<file path="config.mk">
export PLATFORM = ihp-sg13g2
export DESIGN_NAME = alu_wb_stage
export DESIGN_NICKNAME = d
export VERILOG_FILES = /design/src/rtl/alu_wb_stage.sv
export SDC_FILE = /design/constraint.sdc
export NUM_CORES = 1
export LEC_CHECK = 0
export ABC_AREA = 0
export BUFFER_PORTS_ARGS = -buffer_cell sg13g2_buf_2
export CAP_MARGIN = 40
export CORE_MARGIN = 24
export CORE_UTILIZATION = 50
export CTS_CLUSTER_SIZE = 7
export DETAILED_ROUTE_END_ITERATION = 8
export PLACE_DENSITY = 0.82
export SETUP_SLACK_MARGIN = 0.4
export SLEW_MARGIN = 20
export SYNTH_ARGS = -nofsm -noshare
export SYNTH_HDL_FRONTEND = slang
export SYNTH_SLANG_ARGS = --single-unit
</file>
<file path="constraint.sdc">
create_clock -name clk -period 1.4 [get_ports clk]
set_clock_uncertainty 0.05 [all_clocks]
set_input_delay 0 -clock clk [delete_from_list [all_inputs] [get_ports clk]]
set_output_delay 0 -clock clk [all_outputs]
set_load 0.02 [all_outputs]
</file>
<file path="src/rtl/alu_wb_stage.sv">
// alu_wb_stage: ALU writeback stage with EFLAGS merge and 2-entry skid queue to the register file.
//   clk, reset (sync, active-high), flush (drops queue, keeps EFLAGS)
//   in_valid/in_ready, alu_out, alu_flags, flag_mask, dest_reg, reg_we : ALU side
//   out_valid/out_ready, out_data, out_dest, out_we                    : register-file side
//   eflags : architectural EFLAGS
//   stall_cnt : saturating count of cycles with in_valid=1 and in_ready=0,
//               present only when ALU_WB_STALL_CNT_EN is defined
module alu_wb_stage #(
   parameter int          DEPTH      = 2,
   parameter logic [31:0] FLAG_WMASK = 32'hCD5,
   parameter logic [31:0] EFLAGS_RST = 32'h2
) (
   input  logic        clk,
   input  logic        reset,
   input  logic        flush,
   input  logic        in_valid,
   output logic        in_ready,
   input  logic [31:0] alu_out,
   input  logic [31:0] alu_flags,
   input  logic [31:0] flag_mask,
   input  logic [2:0]  dest_reg,
   input  logic        reg_we,
   output logic        out_valid,
   input  logic        out_ready,
   output logic [31:0] out_data,
   output logic [2:0]  out_dest,
   output logic        out_we,
`ifdef ALU_WB_STALL_CNT_EN
   output logic [15:0] stall_cnt,
`endif
   output logic [31:0] eflags
);
   typedef enum logic [1:0] {EMPTY = 2'd0, ONE = 2'd1, FULL = 2'(DEPTH)} state_t;
   state_t      state, state_nxt;
   logic [31:0] head_data, tail_data, flag_m, eflags_nxt;
   logic [2:0]  head_dest, tail_dest;
   logic        head_we, tail_we;
   logic        push, pop, load_head, load_tail, shift;
   assign in_ready  = (state != FULL);
   assign out_valid = (state != EMPTY);
   assign push      = in_valid & in_ready & ~flush;
   assign pop       = out_valid & out_ready & ~flush;
   assign out_data  = out_valid ? head_data : 32'd0;
   assign out_dest  = out_valid ? head_dest : 3'd0;
   assign out_we    = out_valid & head_we;
   assign flag_m     = flag_mask & FLAG_WMASK;
   // Bit 1 of EFLAGS is architecturally 1; all non-writable bits read 0.
   assign eflags_nxt = (((eflags & ~flag_m) | (alu_flags & flag_m)) & FLAG_WMASK) | 32'h2;
   always_comb begin
      state_nxt = flush             ? EMPTY :
                  (state == EMPTY)  ? (push ? ONE : EMPTY) :
                  (state == ONE)    ? ((push & ~pop) ? FULL : (pop & ~push) ? EMPTY : ONE) :
                                      (pop ? ONE : FULL);
      // A push into an empty queue, or a push that coincides with the head
      // leaving, lands directly in the head slot.
      load_head = push & ((state == EMPTY) | pop);
      load_tail = push & ~pop & (state == ONE);
      shift     = pop & (state == FULL);
   end
   always_ff @(posedge clk) begin
      if (reset) begin
         state     <= EMPTY;
         head_data <= 32'd0;
         head_dest <= 3'd0;
         head_we   <= 1'b0;
         tail_data <= 32'd0;
         tail_dest <= 3'd0;
         tail_we   <= 1'b0;
         eflags    <= EFLAGS_RST;
      end else begin
         state <= state_nxt;
         if (load_head) begin
            head_data <= alu_out;
            head_dest <= dest_reg;
            head_we   <= reg_we;
         end else if (shift) begin
            head_data <= tail_data;
            head_dest <= tail_dest;
            head_we   <= tail_we;
         end
         if (load_tail) begin
            tail_data <= alu_out;
            tail_dest <= dest_reg;
            tail_we   <= reg_we;
         end
         if (push)
            eflags <= eflags_nxt;
      end
   end
`ifdef ALU_WB_STALL_CNT_EN
   always_ff @(posedge clk) begin
      if (reset)
         stall_cnt <= 16'd0;
      else if (in_valid & ~in_ready & ~&stall_cnt)
         stall_cnt <= stall_cnt + 16'd1;
   end
`endif
endmodule
</file>
Yosys cells after proc, flatten, opt, wreduce, memory -nomap -nowiden
Index checks and enable logic that the tools add are counted.

Eq/ne operators: 3. Muxes and demuxes: 14. Bitwise operators: 18. Reduce and logical (&&, ||, !) cells: 4.

Operators by type and width (number): two-way mux 32 bit (3); AND 12 bit (2); inverter 12 bit (1); bitwise OR 12 bit (1); AND 1 bit (10); two-way mux 3 bit (3); two-way mux 2 bit (4); two-way mux 1 bit (4); nonzero test 2 bit (2); inverter 1 bit (3); equality test 2 x 1 -> 1 bit (second input constant) (1); equality test 2 bit (second input constant) (1); logical NOT 2 bit (1); != test 2 bit (second input constant) (1); OR reduction 2 bit (1); bitwise OR 1 bit (1).

Register bits after elaboration: 81. Bits of input ports: 105.

Logic depth before layout (Yosys ltp)
Gate-level depths: netlist (run 1).

Depth in word-level cells: 9. Mapped depth: 6. Mapped depth without buffers: 4.

Worst setup path before layout (run 1)
Ideal clock, no wire load.

Path kind: register to register. Start: register state[0]. End: register head_data[10]. Data arrival time: 846 ps. Required time: 1226 ps. Slack: 380 ps. Stages on the path, launching flop included: 6. Path buffers: 1. Clock period less this slack: 1020 ps. Cells stage by stage: dfrbpq_1 -> nand2b_2 -> nor2_2 -> buf_8 -> a21oi_1 -> a21oi_1.

RTL lines: from (decl) (line 34) `state_t state, state_nxt;`; from (signal assigned) (line 71) `state <= state_nxt;`; != test 2 bit * (line 39) `assign in_ready = (state != FULL);`; via in_ready (line 17) `output logic in_ready,`; AND 1 bit * (2 in series) (line 41) `assign push = in_valid & in_ready & ~flush;`; AND 1 bit * (line 56) `load_head = push & ((state == EMPTY) | pop);`; two-way mux 32 bit or nonzero test 2 bit (tied branches); to (signal assigned) (line 73) `head_data <= alu_out;`; to (signal assigned) (line 77) `head_data <= tail_data;`; to (decl) (line 35) `logic [31:0] head_data, tail_data, flag_m, eflags_nxt;`.

Mark *: on every way through the listed nets, which the timed path passes. The rest lies on a longest branch. A chain may end at the register's enable or synchronous reset.

Worst setup path in the final report (run 1)
Start: register state[0]. End: register head_data[13].

Word-level cells in the longest chain between the ends: 6.

Ends and longest elaborated chain: nonzero test 2 bit (line 40) `assign out_valid = (state != EMPTY);`; AND 1 bit (2 in series) (line 42) `assign pop = out_valid & out_ready & ~flush;`; bitwise OR 1 bit (line 56); AND 1 bit (line 56); two-way mux 32 bit or nonzero test 2 bit (tied branches).

Several ways; a longest one is shown, not always the timed one.

==> results of run 1 <==
cell usage after synthesis:
library cell / count
buf_2: 15
nor2_2: 1
nor2_1: 2
o21ai_1: 45
buf_1: 37
and2_1: 37
a22oi_1: 1
nor2b_1: 1
or2_1: 3
buf_8: 7
nand2_1: 109
tielo: 1
a21oi_2: 1
mux2_1: 1
inv_1: 10
nor4_1: 1
a21oi_1: 115
tiehi: 1
nand2b_1: 2
buf_4: 1
and3_1: 1
nand2b_2: 1
dfrbpq_1: 81
nand3_1: 8
nor3_1: 1
a21o_1: 1
through the flow:
step           worst slack (ps)  power [mW]  cell area [sq um]
3_3_place_gp                189        3.63               9000
2_1_floorplan               404        3.51               8210
5_1_grt                     116        5.70              12300
3_5_place_dp                143        3.64               9000
4_1_cts                     259        5.37              11700
6_report                    170        5.55              12300
path summary, 6_finish.rpt:
| kind | startpoint | to | slack (ps) | cells past startpoint |
|---|---|---|---|---|
| hold / removal | flush | eflags[10] | 40 | 5 |
| setup / recovery | state[0] | head_data[13] | 170 | 6 |
| hold reg to reg | head_data[8] | head_data[8] | 250 | 2 |
| setup reg to reg | state[0] | head_data[13] | 170 | 6 |
state kept, by name, indices dropped and copies added (netlist names):
signal	flops
tail_dest	3
tail_we	1
head_we	1
state	2
head_dest	3
eflags	7
tail_data	32
head_data	32
metal layers:
| metal | wire length [um] | vias to the layer above |
|---|---|---|
| Metal5 | 49 | - |
| Metal4 | 3460 | 7 |
| Metal3 | 9760 | 437 |
| Metal2 | 13600 | 2394 |
| Metal1 | - | 2183 |
logic make-up (layout without fill, tap and decap cells):
logic type,Yosys count,in the layout,synth area share
mux,1,1,0.00243
flops,81,81,0.532
other cells,2,106,0.00195
buf+inv,70,292,0.0857
simple gates,167,167,0.178
compound gates,163,163,0.200
cell type report:
type	instances	share of cell area
multi-input cells	331	0.268
tie cells	106	0.0627
flip-flops and latches	81	0.324
clock inverters	15	0.00666
inverters	10	0.00444
repair buffers	250	0.302
clock buffers	17	0.0320
what timing repair did:
action	4_1_cts	5_1_grt
setup buffers	34	12
setup endpoints to repair	107	116
hold buffers	55	0
pin swaps	64	17
resized for setup	136	82
hold endpoints to repair	81	0
power groups by stage:
stage | registers (mW) | logic, mW | clock network, mW
3_5_place_dp | 3.29 | 0.348 | 0
3_3_place_gp | 3.29 | 0.336 | 0
6_report | 3.27 | 0.669 | 1.62
5_1_grt | 3.27 | 0.710 | 1.73
2_1_floorplan | 3.29 | 0.220 | 0
4_1_cts | 3.26 | 0.561 | 1.55
critical path: stages (launching register included):
cell      delay (ps)
dfrbpq_2         200
or2_2            190
a21o_2           210
buf_8            120
buf_16            80
o21ai_1          150
a21oi_1           80
==> reports/results.ini, run 1 <==
[status]
status=finished, violations left
violations=max-fanout violations

[critical_path]
crit_path_max_fanout=8
critPathCaptureType=register
crit_required_ps=1570
start_kind=register
critical_path_class=register to register
arrival_ps=1400

[routing]
dr.first_iter.drc_count=529
via_count=5021
vias_per_cell=6.20
first_pass_iters=4
drc=0
post_drt_wl_per_cell_um=33.1
detail-route-antenna-nets=0
wirelength_mm=26.8

[logic_synthesis]
yosys.area.top_type_share=0.532
syn-cell-area_sq_um=7460
synth.distinct_cells=26
yosysTopAreaCell=dfrbpq_1
syn_inst=484
syn_area_per_cell_sq_um=15.4
ys_ff_latch=81
ys_warn_count=1
synth_area_leaders=dfrbpq_1 53%, a21oi_1 14%, nand2_1 11%, o21ai_1 5.5%, and2_1 4.5%
yosysSeqAreaShare=0.532

[global_route]
grt-busiest-layer=Metal2
grt_max_degree=17
grt_pass1_vias=4483
grt.metal3_usage=0.138
grtUsagemetal2=0.289
grt_pass1_wl_mm=33.3
grt_use_total=0.105
antenna_found_initial=0
grt_overflow=0
metal4_usage=0.0123

[power_and_ir_drop]
switchingPower_mw=1.10
comb_power_share=0.120
seqPwrFrac=0.588
p_int_mw=4.45
clock_power_share=0.291
swShare=0.198
power_density_nw_per_um2=453
p_leak_nw=274
vdd_drop_max_uv=9080

[sta]
slew_viol_final=0
setup_viol=0
hold_violations=0
worst_hold_slack_ps=36.4
tns_ps=0
clock.fmax_mhz=813
slew_headroom=0.902
period_share=0.878
drv_fanout=1
tightest_slew_ps=245
final.min_clock_period_ps=1230
rsz0062_at_grt=true

[die]
io_pins=175
taps=0
die_h_um=170
die_w_um=170
rows=31
coreArea_sq_um=14300
die_area_sq_um=28900
initial_utilization=0.522

[finish]
layout-drive-gt1-share=0.340
nets=902
multi_input_area_sq_um=3290
postLayoutCoreUtil=0.858
fill_cells=405
areaGrowthSynthToFinish_pct=64.5
final_common_cell=tiehi
instances_no_fill=810
final_cell_mix=82 x tiehi, 79 x nand2_1, 79 x dfrbpq_1, 79 x buf_2, 69 x buf_8
antenna_cells=0
final-seq-area_sq_um=3970

[clocking]
cts_tree=built
clk_latency_ps=350
cts-root-buf=buf_4
clk_pin_slew_ps=40
cts_max_path_buffers=2
numCtsBuffers=17
h-tree-depth=4
cts_sinks=81

[placed_design]
io_buffers=99
placedCellCount=677
hpwlAfterDp_mm=13.5
gp_congestion=0.568

[job]
max-cap-violations=0

[worst_hold_path]
holdCritPathClass=input pin to register

(Power assumes the default switching activity.)
==> inputs of run 2 (changes only) <==
==> constraint.sdc (replaced) <==
create_clock -name clk -period 1.4 [get_ports clk]
set_clock_uncertainty 0.05 [all_clocks]
set_input_delay 0 -clock clk [delete_from_list [all_inputs] [get_ports clk]]
set_output_delay 0 -clock clk [all_outputs]
set_load 0.05 [all_outputs]
==> run 2 against run 1 <==
Compared with the run above:
- the flow still finishes with violations (max-fanout violations)
- maximum frequency grew 0.38%
- setup slack gained 4.7 ps
- worst hold slack lost 7.0 ps
- register-to-register slack is essentially flat
- largest cell class unchanged
==> reports/results.ini, run 2 (synthesis results as in run 1) <==
[sta]
slew_viol_final=0  ; unchanged
setup_viol=0  ; unchanged
drv_fanout=1  ; unchanged
final.min_clock_period_ps=1230  ; about the same
worst_hold_slack_ps=29.4  ; was 36.4 ps
slew_headroom=0.897  ; was 0.902
clock.fmax_mhz=816  ; was 813 MHz
tightest_slew_ps=259  ; was 245 ps
rsz0062_at_grt=true  ; unchanged
tns_ps=0  ; unchanged
period_share=0.875  ; was 0.878
hold_violations=0  ; unchanged
worst_slack_ps=175  ; was 170 ps

[worst_hold_path]
holdCritPathClass=input pin to register  ; unchanged

[critical_path]
path_buf_inv=3  ; was 2
crit_required_ps=1550  ; was 1570 ps
arrival_ps=1380  ; was 1400 ps
cpMaxStageDelayCell=dfrbpq_2  ; was a21o_2
start_kind=register  ; unchanged
critical_path_class=register to register  ; unchanged
path_cells=or2_2 > buf_2 > a21o_1 > buf_8 > buf_4 > o21ai_1 > a21oi_1  ; was or2_2 > a21o_2 > buf_8 > buf_16 > o21ai_1 > a21oi_1
cp_top_family=compound AO/OA/AOI/OAI gates  ; unchanged
critPathCaptureType=register  ; unchanged
crit_path_max_fanout=5  ; was 8
cpPeakStageDelay_ps=210  ; about the same

[job]
max-cap-violations=0  ; unchanged

[routing]
post_drt_wl_per_cell_um=30.0  ; was 33.1 um
dr.first_iter.drc_count=424  ; was 529
drc=0  ; unchanged
via_count=4788  ; was 5021
wl_metal4_mm=2.41  ; was 3.46 mm
first_pass_iters=4  ; unchanged
wirelength_mm=24.2  ; was 26.8 mm
drt-metal2-wl_mm=12.6  ; was 13.6 mm
wl_metal3_mm=9.09  ; was 9.76 mm
detail-route-antenna-nets=0  ; unchanged
vias_per_cell=5.93  ; was 6.20

[die]
io_pins=175  ; unchanged
die_h_um=170  ; unchanged
die_area_sq_um=28900  ; unchanged
die_w_um=170  ; unchanged
rows=31  ; unchanged
initial_utilization=0.522  ; unchanged
coreArea_sq_um=14300  ; unchanged
taps=0  ; unchanged

[finish]
instances_no_fill=807  ; was 810
final_cell_mix=82 x tiehi, 79 x dfrbpq_1, 76 x buf_2  ; was 82 x tiehi, 79 x nand2_1, 79 x dfrbpq_1, 79 x buf_2, 69 x buf_8
areaGrowthSynthToFinish_pct=65.0  ; was 64.5%
layout-drive-gt1-share=0.347  ; was 0.340
antenna_cells=0  ; unchanged
final_common_cell=tiehi  ; unchanged
nets=899  ; was 902
reg.largest.list=head_data (32), tail_data (32), eflags (7)  ; unchanged
fill_cells=400  ; was 405

[power_and_ir_drop]
power_mw=5.55  ; about the same
vdd_drop_max_uv=9240  ; was 9080 uV
p_leak_nw=275  ; was 274 nW
power_density_nw_per_um2=451  ; was 453 nW/um^2

[clocking]
cts_sinks=81  ; unchanged
clk_latency_ps=340  ; was 350 ps
clk_pin_slew_ps=40  ; about the same
h-tree-depth=4  ; unchanged
numCtsBuffers=17  ; unchanged
cts_max_path_buffers=2  ; unchanged
cts-root-buf=buf_4  ; unchanged
cts_tree=built  ; unchanged

[placed_design]
gp_congestion=0.558  ; was 0.568
hpwlAfterDp_mm=13.4  ; was 13.5 mm
io_buffers=99  ; unchanged
place_worst_setup_slack_ps=154  ; was 143 ps
placedCellCount=681  ; was 677

[global_route]
antenna_found_initial=0  ; unchanged
grt_use_total=0.0933  ; was 0.105
grt_overflow=0  ; unchanged
grt_max_degree=17  ; unchanged
grt_pass1_wl_mm=30.3  ; was 33.3 mm
grt_pass1_vias=4235  ; was 4483

[status]
status=finished, violations left  ; unchanged
violations=max-fanout violations  ; unchanged

## run 2: changes by cell type in the layout (fill, tap and decap cells not counted), sizes merged
cell / before / now
buf: 212 / 210
dlygate4sd3: 55 / 54
## run 2: timing repair
item	in CTS	in global routing
pin swaps	25	44
gates resized for setup	109	149
hold buffers	54	0
hold endpoints to repair	81	0
endpoints found under the setup margin	103	116
setup buffers	13	27
## run 2: final cells by class
| type | instances | area (sq um) | share of cell area |
|---|---|---|---|
| flip-flops and latches | 81 | 3970 | 0.323 |
| repair buffers | 247 | 3770 | 0.306 |
| multi-input cells | 331 | 3270 | 0.265 |
| tie cells | 106 | 769 | 0.0625 |
| clock buffers | 17 | 392 | 0.0319 |
| clock inverters | 15 | 81.6 | 0.00664 |
| inverters | 10 | 54.4 | 0.00442 |
## run 2: where the power goes
group / internal, mW / switching [mW]
combinational: 0.316 / 0.390
clock: 0.894 / 0.683
sequential: 3.23 / 0.0319
## run 2: metrics by stage
stage	instance area (sq um)	utilization
final	12300	0.861
after global placement	9040	0.633
after floorplan	8320	-
after global routing	12300	0.861
after detailed placement	9040	0.633
after CTS	11200	0.782
## run 2: path summary, 6_finish.rpt
kind,from,end,slack (ps),cells after the start
setup / recovery,state[0],head_data[2],170,7
setup reg to reg,state[0],head_data[2],170,7
hold / removal,in_valid,state[0],30,5
hold reg to reg,head_data[27],head_data[27],240,2
## run 2: worst register-to-register path: stages (launching register included)
cell and delay, ps:
dfrbpq_2 210, or2_2 170, buf_2 100, a21o_1 160, buf_8 100, buf_4 80
o21ai_1 130, a21oi_1 80
## run 2: layer usage
layer	up-vias	track usage	part of all wire
Metal5	-	0	0.0029
Metal4	11	0.00156	0.10
Metal3	336	0.131	0.38
Metal2	2257	0.255	0.52
Metal1	2184	-	-
